[src/rtl/bmu_search_seq.sv]
// bmu_search_seq: pipelined best-matching-unit search over LANES x BEATS candidates.
// Stage 1 reduces each beat over its lanes; stage 2 folds that into the running best.
module bmu_search_seq #(
    parameter int DIST_W   = 10,
    parameter int WGT_W    = 24,
    parameter int LANES    = 8,
    parameter int BEATS    = 8,
    parameter bit TIE_HIGH = 1'b1,
    localparam int XW = $clog2(LANES),
    localparam int YW = (BEATS > 1) ? $clog2(BEATS) : 1
) (
    input  logic                    clk,
    input  logic                    rst,
    input  logic                    start,
    input  logic                    in_valid,
    output logic                    in_ready,
    input  logic [LANES*DIST_W-1:0] in_dist,
    input  logic [LANES*WGT_W-1:0]  in_weight,
    output logic                    busy,
    output logic                    out_valid,
    output logic [XW-1:0]           X_c,
    output logic [YW-1:0]           Y_c,
    output logic [WGT_W-1:0]        weight_c,
    output logic [DIST_W-1:0]       dist_c
);
    typedef enum logic [1:0] {IDLE, ACCUM, FLUSH} state_t;
    state_t state, state_nx;
    logic [YW-1:0] beat_cnt;
    logic accept, last_beat;
    logic [DIST_W-1:0] lane_dist, s1_dist, best_dist;
    logic [XW-1:0] lane_idx, s1_idx, best_x;
    logic [WGT_W-1:0] lane_wgt, s1_wgt, best_wgt;
    logic [YW-1:0] s1_beat, best_y;
    logic s1_valid, best_valid, take;
    assign accept    = in_valid && in_ready;
    assign last_beat = beat_cnt == YW'(BEATS - 1);
    assign busy      = state != IDLE;
    always_comb begin
        in_ready = state == ACCUM;
        state_nx = state == IDLE  ? (start ? ACCUM : IDLE) :
                   state == ACCUM ? ((accept && last_beat) ? FLUSH : ACCUM) : IDLE;
    end
    // Sequential scan gives the same winner as a tree under a consistent tie rule.
    always_comb begin
        lane_dist = in_dist[0 +: DIST_W];
        lane_wgt  = in_weight[0 +: WGT_W];
        lane_idx  = '0;
        for (int i = 1; i < LANES; i++) begin
            if (TIE_HIGH ? (in_dist[i*DIST_W +: DIST_W] <= lane_dist)
                         : (in_dist[i*DIST_W +: DIST_W] <  lane_dist)) begin
                lane_dist = in_dist[i*DIST_W +: DIST_W];
                lane_wgt  = in_weight[i*WGT_W +: WGT_W];
                lane_idx  = XW'(i);
            end
        end
    end
    assign take = s1_valid && (!best_valid ||
                  (TIE_HIGH ? (s1_dist <= best_dist) : (s1_dist < best_dist)));
    always_ff @(posedge clk or negedge rst) begin
        if (!rst) begin
            state      <= IDLE;
            beat_cnt   <= '0;
            s1_valid   <= 1'b0;
            s1_dist    <= '0;
            s1_idx     <= '0;
            s1_wgt     <= '0;
            s1_beat    <= '0;
            best_valid <= 1'b0;
            best_dist  <= '0;
            best_x     <= '0;
            best_y     <= '0;
            best_wgt   <= '0;
            out_valid  <= 1'b0;
            X_c        <= '0;
            Y_c        <= '0;
            weight_c   <= '0;
            dist_c     <= '0;
        end else begin
            state    <= state_nx;
            s1_valid <= accept;
            if (state == IDLE && start)
                beat_cnt <= '0;
            else if (accept)
                beat_cnt <= beat_cnt + 1'b1;
            if (accept) begin
                s1_dist <= lane_dist;
                s1_idx  <= lane_idx;
                s1_wgt  <= lane_wgt;
                s1_beat <= beat_cnt;
            end
            if (state == IDLE && start)
                best_valid <= 1'b0;
            else if (s1_valid)
                best_valid <= 1'b1;
            if (take) begin
                best_dist <= s1_dist;
                best_x    <= s1_idx;
                best_y    <= s1_beat;
                best_wgt  <= s1_wgt;
            end
            out_valid <= state == FLUSH;
            // The last beat merges in FLUSH, so the result is taken from the merge path.
            if (state == FLUSH) begin
                X_c      <= take ? s1_idx  : best_x;
                Y_c      <= take ? s1_beat : best_y;
                weight_c <= take ? s1_wgt  : best_wgt;
                dist_c   <= take ? s1_dist : best_dist;
            end
        end
    end
endmodule

[config.mk]
export PLATFORM = asap7
export DESIGN_NAME = bmu_search_seq
export DESIGN_NICKNAME = d
export VERILOG_FILES = /design/src/rtl/bmu_search_seq.sv
export SDC_FILE = /design/constraint.sdc
export NUM_CORES = 1
export LEC_CHECK = 0
export BUFFER_PORTS_ARGS = -buffer_cell BUFx2_ASAP7_75t_R
export CAP_MARGIN = 25
export CORE_ASPECT_RATIO = 0.6
export CORE_MARGIN = 1
export CORE_UTILIZATION = 50
export CORNER = BC
export DETAILED_ROUTE_END_ITERATION = 8
export PLACE_DENSITY = 0.78
export SLEW_MARGIN = 5
export SYNTH_ARGS = -nofsm -noshare
export SYNTH_HDL_FRONTEND = slang
export SYNTH_SLANG_ARGS = --single-unit
export TNS_END_PERCENT = 5
[constraint.sdc]
# times in ps, capacitances in fF
create_clock -name clk -period 1155 [get_ports clk]
set_input_delay 115.5 -clock clk [delete_from_list [all_inputs] [get_ports clk]]
set_output_delay 115.5 -clock clk [all_outputs]
set_load 2 [all_outputs]
==> results of run 1 <==
## sequential cells by signal, summed over array words and instances (netlist names)
name / flops
out_valid: 1
state: 2
best_dist: 10
best_valid: 1
best_wgt: 24
weight_c: 24
beat_cnt: 3
dist_c: 10
best_y: 3
s1_dist: 10
s1_wgt: 24
Y_c: 3
best_x: 3
s1_idx: 3
s1_beat: 3
s1_valid: 1
X_c: 3
## kinds of logic (layout without fill, tap and decap cells)
group	count (synthesis)	in the layout	share of synthesized area
and+or+nand+nor	611	611	0.2810
AOI/OAI and AO/OA	595	595	0.3601
buffers and inverters	274	578	0.08101
DFF	128	128	0.2394
xor gates and xnor gates	30	30	0.02396
adders and majority gates	22	22	0.01424
other	1	128	0.0002158
## routing by layer
layer | global-route usage | up-vias | part of all wire
M7 | 0.001173 | - | 0.00083
M6 | 0 | 2 | 0.00050
M5 | 0.04769 | 4 | 0.059
M4 | 0.05420 | 291 | 0.18
M3 | 0.2539 | 2010 | 0.42
M2 | 0.3512 | 10100 | 0.34
M1 | - | 6778 | -
## worst max path at each step
stage               slack (ps)         from                     end
CTS                         14  in_dist[19]  s1_wgt[23]$_DFFE_PN0P_
floorplan                   35   in_dist[5]   s1_wgt[0]$_DFFE_PN0P_
finish                      12   in_dist[8]  s1_wgt[12]$_DFFE_PN0P_
global route              0.05   in_dist[8]  s1_wgt[14]$_DFFE_PN0P_
detailed placement         -37  in_dist[19]  s1_wgt[23]$_DFFE_PN0P_
global placement           -21   in_dist[5]  s1_wgt[21]$_DFFE_PN0P_
## layout make-up
class / instances / area (sq um) / share of cell area
clock inverter: 13 / 1.648 / 0.006860
clock buffer: 19 / 5.613 / 0.02337
multi-input combinational: 1258 / 137.9 / 0.5742
tie: 128 / 5.599 / 0.02331
sequential: 128 / 48.52 / 0.2020
tap: 143 / 4.170 / 0.01736
timing repair buffer: 388 / 29.79 / 0.1240
inverter: 158 / 6.911 / 0.02878
## stage by stage
step	setup slack, ps	TNS (ps)
after floorplan	35.26	0
after global placement	-20.85	-606.3
after detailed placement	-37.11	-1174
after CTS	14.50	0
after global routing	0.04752	0
final	11.89	0
## timing repair
| action | in CTS | in global routing |
|---|---|---|
| setup endpoints to repair | 0 | 37 |
| setup buffers | 0 | 1 |
| resized for setup | 0 | 5 |
## cells in the final DEF, fill, tap and decap left out, types with 39 or more instances in the layout
cell	netlist	final
OR3x1	113	112
AO21x1	145	145
BUFx2	98	318
OA21x2	71	71
TIEHIx1	1	128
AND2x2	139	139
NAND2x1	81	79
OA211x2	92	92
AOI221x1	39	39
AOI21x1	70	70
DFFASRHQNx1	128	128
AND3x1	54	54
INVx1	158	158
AO221x1	51	49
NOR2x1	101	100
BUFx3	4	63
## worst reg2reg max path: cells and delay by family, from the launching register on
kind,cells,stage delay [ps]
compound gates,7,193
fa+ha+maj,3,62
buf+inv,1,14
flops,1,45
simple gates,2,76
## where the power goes
group	internal [mW]	switching [mW]
Sequential	0.271	0.0528
Combinational	0.347	0.372
Clock	0.147	0.0891
Total	0.764	0.514
==> metrics.txt, run 1 <==
hold slack 37.47 ps; drt wl/cell 2.700 um; CP max-delay cell OR4x2; r2r setup slk 746 ps; drt first pass iters 4; maximum clock frequency 0.8748 GHz; Startpoint Class primary input; Pwr Total roughly 1.3 mW; global-route congestion overflow total 0; Slew Limit Fails 0; Final Core Density 0.6020; worst reg2reg path depth 13; RSZ-0062 raised after global routing false; Crit path depth 38; Worst Hold Depth 1; Leak between 100 and 150 nW; CP bufs+invs 5; Syn Std Cell Area 202.7 sq um; CTS tree built; final worst path period share 0.9897; Final GP Congestion ~0.64; crit-path leading delay family compound AO/OA/AOI/OAI gates; M2 WL 2053 um; WL M3 2547 um; Syn Area/Cell 0.1220 sq um; Layout area overhead 18.50%; final setup fails 0; clock buffer depth 2; Mapped Cells 1661; Crit path top cell by count AO21x1; top cells by count, synth INVx1 (158), AO21x1 (145), AND2x2 (139); clock root buffer BUFx8; Final Hold Viols 0; DRC 0; Power per Cell Area 5324 mW/mm^2; total CTS buffers 17; layout cell share with drive strength beyond 1 0.4049; placed cells 2202; Via Count around 19000; row count 57; Clock Sink Count 128; YS warnings 1; Buffers on Ports ~320; DRT iter0 DRCs roughly 670; Worst-Skew Late Latency between 60 and 70 ps; Peak VDD IR 2.502 mV; crit path time final 1143 ps; nets 2355; Async S/R FF share, synth 1.000; Worst Path Arrival 1181 ps; Max-Cap Viols 0; post-synthesis sequential area ratio 0.2394; worst min-delay path startpoint best_wgt[12]$_DFF_PN0_; hold path endpoint best_wgt[12]$_DFF_PN0_; ranking of synthesized cells by area DFFASRHQNx1 (24%), AO21x1 (6.3%), AND2x2 (6.0%); number of fill cells just over 2000; H-tree depth 4; Finished Layout Cells around 2200; All-Layer GR Usage 0.1434; worst reg2reg path endpoint weight_c[9]$_DFFE_PN0P_; Netlist cell types 49; Seq cells post-synth 128; Chip Width around 28 um; IO Pins roughly 320; core region area 398.9 sq um; vias in the first global route 17200; Crit path largest cell delay 52 ps; Detail Placement HPWL 4787 um; worst-margin pin slew 219.9 ps; die area 492.5 sq um; global-route wire length before repair 9081 um; relative slew slack 0.3128; R2R Path Start best_dist[0]$_DFF_PN0_; outcome completed; Chip Height between 15 and 20 um; largest net degree at the start of global routing 67; Cell Area, Placed 232.6 sq um; top-count cell post-synth INVx1; dominant synthesized flop cell DFFASRHQNx1; Starting Density 0.5080; Crit Path Class primary input to flip-flop; Synth area leader DFFASRHQNx1; Worst Path Required 1192 ps; clk_skew 10.26 ps; Synth top area share 0.2394; crit path capture type flip-flop; Worst Path Max Fanout 15; wire length on M4 1067 um; ANT cells 0; Design Area, Final 240.2 sq um; Clock transition at path regs 10 ps; Post-DRT Antenna Nets 0; worst min path class flip-flop to flip-flop; DRT Wirelength 6035 um; Hold Buf Count CTS 0; Via density 8.583
No activity file was read; power rests on OpenSTA's default activity.
==> run 2, diff against run 1 <==
Settings changed: BUFFER_PORTS_ARGS -buffer_cell BUFx2_ASAP7_75t_R to not set, DONT_BUFFER_PORTS set to 1, PLACE_DENSITY 0.78 to 0.71.
==> metrics.txt, run 2 (same netlist as run 1, synthesis figures left out) <==
M2 capacity usage during global routing 0.3359 (-0.01530); core region area 398.9 sq um (unchanged); r2r setup slk 746 ps (about the same); relative slew slack -0.2824 (-0.5952); total CTS buffers 17 (unchanged); Leak 122.3 nW (-12%); Hold Buf Count CTS 0 (unchanged); RSZ-0062 raised after global routing false; largest net degree at the start of global routing 129 (+93%); Crit Path Class primary input to flip-flop; clk_skew 10.41 ps (+0.1457 ps); nets 2017 (-14%); Worst Path Required 1192 ps (about the same); Worst Path Max Fanout 21 (+6); failing checks max-slew violations; pre-CTS WS -30.45 ps (+6.661 ps); busiest grt layer M2; Final GP Congestion 0.6244 (-2.5%); final worst path period share 0.9840 (-0.005667); global-route congestion overflow total 0 (unchanged); DRT Wirelength 5877 um (-2.6%); maximum clock frequency 0.8798 GHz (+0.58%); Setup TNS 0 ps (unchanged); DRC 0 (unchanged); clock buffer depth 2 (unchanged); global-route wire length before repair 8560 um (-5.7%); largest registers best_wgt x24, s1_wgt x24, weight_c x24; hold slack 37.30 ps (-0.1691 ps); commonest non-fill, non-tap cell in the layout INVx1; IO Pins 319 (unchanged); worst min path class flip-flop to flip-flop; Peak VDD IR 2.752 mV (+10%); Startpoint Class primary input; Power per Cell Area 5680 mW/mm^2 (+6.7%); Chip Height 17.60 um (unchanged); Starting Density 0.5080 (unchanged); worst-margin pin slew 410.4 ps (+190.5 ps); drt first pass iters 4 (unchanged); drt wl/cell 3.098 um (+15%); Chip Width 27.99 um (unchanged); Final WS setup 18.43 ps (+6.546 ps); Worst Path Arrival 1173 ps (-7 ps); clock root buffer BUFx8; Max-Cap Viols 0 (unchanged); crit path capture type flip-flop; row count 57 (unchanged); ANT cells 0 (unchanged); DRT iter0 DRCs 582 (-13%); Buffers on Ports 0 (-100%); Worst-Skew Late Latency 64 ps (about the same); CTS tree built; vias in the first global route 14990 (-13%); Clock Sink Count 128 (unchanged); Detail Placement HPWL 4654 um (-2.8%); M3 capacity usage during global routing 0.2359 (-0.01798); Clock transition at path regs 10 ps (about the same); Slew Limit Fails 67 (+67); Crit path largest cell delay 49 ps (-3 ps); outcome finished with violations; Pwr Total 1.219 mW (-4.6%); Final Core Density 0.5382 (-0.06382); die area 492.5 sq um (unchanged); most frequent cells in the layout INVx1 (158), AO21x1 (143), AND2x2 (139), DFFASRHQNx1 (128), TIEHIx1 (128); Final Hold Viols 0 (unchanged); Layout area overhead 5.942%; M4 Track Usage GR 0.06224 (+0.008041); H-tree depth 4 (unchanged); CP max-delay cell OR5x1; layout cell share with drive strength beyond 1 0.2908 (-0.1141); crit path time final 1137 ps (-6.546 ps); final setup fails 0 (unchanged); Post-DRT Antenna Nets 0 (unchanged); All-Layer GR Usage 0.1377 (-0.005725); Via density 9.290 (+8.2%); Via Count 17620 (-8.1%)
## run 2: where the power goes
part / switching [mW] / internal, mW
logic: 0.348 / 0.309
clock network: 0.0895 / 0.149
registers: 0.0519 / 0.272
## run 2: layout make-up
| cell class | count | area [sq um] |
|---|---|---|
| Clock buffer | 19 | 5.715 |
| Clock inverter | 13 | 1.196 |
| Fill cell | 2011 | 184.2 |
| Inverter | 158 | 6.911 |
| Multi-Input combinational cell | 1258 | 137.9 |
| Sequential cell | 128 | 48.52 |
| Tap cell | 143 | 4.170 |
| Tie cell | 128 | 5.599 |
| Timing Repair Buffer | 50 | 4.666 |
## run 2: critical path: cells and delay by family
| kind | cells | cell delay [ps] |
|---|---|---|
| compound gates | 14 | 384 |
| buf+inv | 5 | 107 |
| simple gates | 18 | 535 |
## run 2: worst paths after layout
path	from	to	cells after the start
setup / recovery	in_dist[3]	s1_wgt[8]$_DFFE_PN0P_	37
hold / removal	best_wgt[22]$_DFF_PN0_	best_wgt[22]$_DFF_PN0_	1
setup reg to reg	best_dist[0]$_DFF_PN0_	weight_c[8]$_DFFE_PN0P_	13
hold reg to reg	best_wgt[22]$_DFF_PN0_	best_wgt[22]$_DFF_PN0_	1
max in group asynchronous	rst	dist_c[1]$_DFFE_PN0P_	0
min in group asynchronous	rst	weight_c[13]$_DFFE_PN0P_	0
## run 2: repair_timing
item                                    CTS  global route
hold endpoints to repair                  0             0
setup buffers                             0             5
endpoints found under the setup margin    0            37
gates resized for setup                   0             6
## run 2: metrics by stage
stage / instance area, sq um / std cells
finish: 214.7 / 1897
detailed placement: 207.2 / 1860
global placement: 207.2 / 1860
CTS: 214.1 / 1892
floorplan: 208.2 / 1788
global route: 214.7 / 1897
## run 2: metal layers
| layer | vias to the layer above | wire length (um) |
|---|---|---|
| M1 | 6103 | - |
| M2 | 9489 | 2064 |
| M3 | 1722 | 2414 |
| M4 | 304 | 1012 |
| M5 | 6 | 380 |
| M6 | 0 | 6 |
| M7 | - | 0 |
==> run 3, diff against run 2 <==
Settings changed: CORE_MARGIN 1 to 1.5, CORE_UTILIZATION 50 to 59, PLACE_DENSITY 0.71 to 0.81.
==> metrics.txt, run 3 (same netlist as run 1, synthesis figures left out) <==
worst-margin pin slew 336.5 ps (-73.84 ps); Worst Path Max Fanout 15 (-29%); Power per Cell Area 5734 mW/mm^2 (+0.95%); final setup fails 0 (unchanged); row count 52 (-8.8%); outcome finished with violations; maximum clock frequency 0.8829 GHz (+0.34%); Crit Path Class primary input to flip-flop; global-route congestion overflow total 0 (unchanged); final worst path period share 0.9807 (-0.003381); Final Hold Viols 0 (unchanged); RSZ-0062 raised after global routing false; commonest non-fill, non-tap cell in the layout INVx1; Worst Path Required 1195 ps (+3 ps); All-Layer GR Usage 0.1493 (+0.01164); Detail Placement HPWL 4761 um (+2.3%); global-route wire length before repair 8880 um (+3.7%); Crit path top cell by count AND3x1; Layout area overhead 5.511%; Crit path largest cell delay 52 ps (+2 ps); clock root buffer BUFx8; multi-input gate area in the final layout 137.9 sq um (about the same); Cell Area, Placed 206.2 sq um (-0.45%); M3 capacity usage during global routing 0.2601 (+0.02416); Final GP Congestion 0.6436 (+3.1%); core region area 335.1 sq um (-16%); clk_skew 5.739 ps (-4.669 ps); Chip Width 26.93 um (-3.8%); crit path time final 1133 ps (-3.905 ps); most frequent cells in the layout INVx1 (158), AO21x1 (144), AND2x2 (139), DFFASRHQNx1 (128), TIEHIx1 (128); relative slew slack -0.05161 (+0.2308); Via density 9.620 (+3.5%); Post-DRT Antenna Nets 0 (unchanged); number of fill cells 1645 (-18%); Buffers on Ports 0 (unchanged); Design Area, Final 213.8 sq um (-0.41%); Hold Buf Count CTS 0 (unchanged); Worst-Skew Late Latency 61 ps (-3 ps); Startpoint Class primary input; M4 Track Usage GR 0.07799 (+0.01575); largest registers best_wgt x24, s1_wgt x24, weight_c x24; M2 capacity usage during global routing 0.3388 (+0.002899); CTS tree built; IO Pins 319 (unchanged); ANT cells 0 (unchanged); Slew Limit Fails 29 (-57%); nets 2019 (+0.099%); Starting Density 0.6048 (+0.09673); Max-Cap Viols 0 (unchanged); Via Count 17890 (+1.5%); Peak VDD IR 2.542 mV (-7.6%); CP max-delay cell OR4x2; Clock Sink Count 128 (unchanged); layout cell share with drive strength beyond 1 0.2904 (-0.0003312); sequential cell area 48.52 sq um (unchanged); vias in the first global route 15360 (+2.4%); crit-path leading delay family simple AND/OR/NAND/NOR gates; worst min path class flip-flop to flip-flop; Final Core Density 0.6381 (+0.09986); die area 467.3 sq um (-5.1%); DRC 0 (unchanged); Worst Path Arrival 1173 ps (about the same); largest net degree at the start of global routing 129 (unchanged); H-tree depth 4 (unchanged); CP bufs+invs 4 (-1); DRT Wirelength 6070 um (+3.3%); Leak 122.2 nW (about the same); total CTS buffers 17 (unchanged); hold slack 37.47 ps (+0.1743 ps); crit path capture type flip-flop; placed cells 1822 (-2.0%); Finished Layout Cells 1860 (-2.0%); clock buffer depth 2 (unchanged); busiest grt layer M2; Final WS setup 22.34 ps (+3.905 ps); Clock transition at path regs 10 ps (about the same); DRT iter0 DRCs 722 (+24%); drt first pass iters 6 (+2); failing checks max-slew violations; Chip Height 17.36 um (-1.4%); pre-CTS WS -22.85 ps (+7.598 ps); drt wl/cell 3.263 um (+5.3%)
## run 3: cell types whose count changed in the layout (fill, tap and decap cells not counted), sizes merged
| cell | change |
|---|---|
| INV | -2 |
| BUF | +4 |
## run 3: worst reg2reg max path: cells and delay by family, from the launching register on
kind	cells	stage delay (ps)
buf+inv	1	14
simple gates	3	140
flops	1	44
fa+ha+maj	3	62
compound gates	7	139
## run 3: path summary, 6_finish.rpt
check                                  startpoint                 endpoint  slack (ps)  cells after the start
hold reg to reg             best_wgt[3]$_DFF_PN0_    best_wgt[3]$_DFF_PN0_          37                      1
max in group asynchronous                     rst   best_dist[3]$_DFF_PN0_        1013                      0
min in group asynchronous                     rst   best_wgt[13]$_DFF_PN0_          38                      0
setup reg to reg           best_dist[0]$_DFF_PN0_  weight_c[7]$_DFFE_PN0P_         750                     14
hold / removal              best_wgt[3]$_DFF_PN0_    best_wgt[3]$_DFF_PN0_          37                      1
setup / recovery                       in_dist[3]    s1_wgt[9]$_DFFE_PN0P_          22                     36
## run 3: per-layer routing
metal / vias up / wire [um]
M1: 6106 / -
M5: 26 / 457
M3: 2165 / 2514
M7: - / 0
M2: 9255 / 1848
M4: 337 / 1237
M6: 4 / 11
## run 3: repair_timing
action                     CTS  global route
setup endpoints to repair    0            22
setup buffers                0             6
hold endpoints to repair     0             0
resized for setup            0             4
## run 3: metrics by stage
step	setup TNS [ps]	power [mW]
after floorplan	0	0.9099
after global placement	-125.0	0.9669
after detailed placement	-427.3	0.9755
after CTS	0	1.213
after global routing	0	1.257
final	0	1.226
## run 3: where the power goes
part / switching, mW / internal (mW)
Combinational: 0.353 / 0.311
Sequential: 0.0533 / 0.272
Clock: 0.0848 / 0.151
## run 3: final cells by class
cell class,count,area share
repair buffers,52,0.02318
multi-input cells,1258,0.6451
clock inverters,11,0.004432
flip-flops and latches,128,0.2269
clock buffers,21,0.02768
well taps,104,0.01418
inverters,158,0.03232
tie cells,128,0.02618
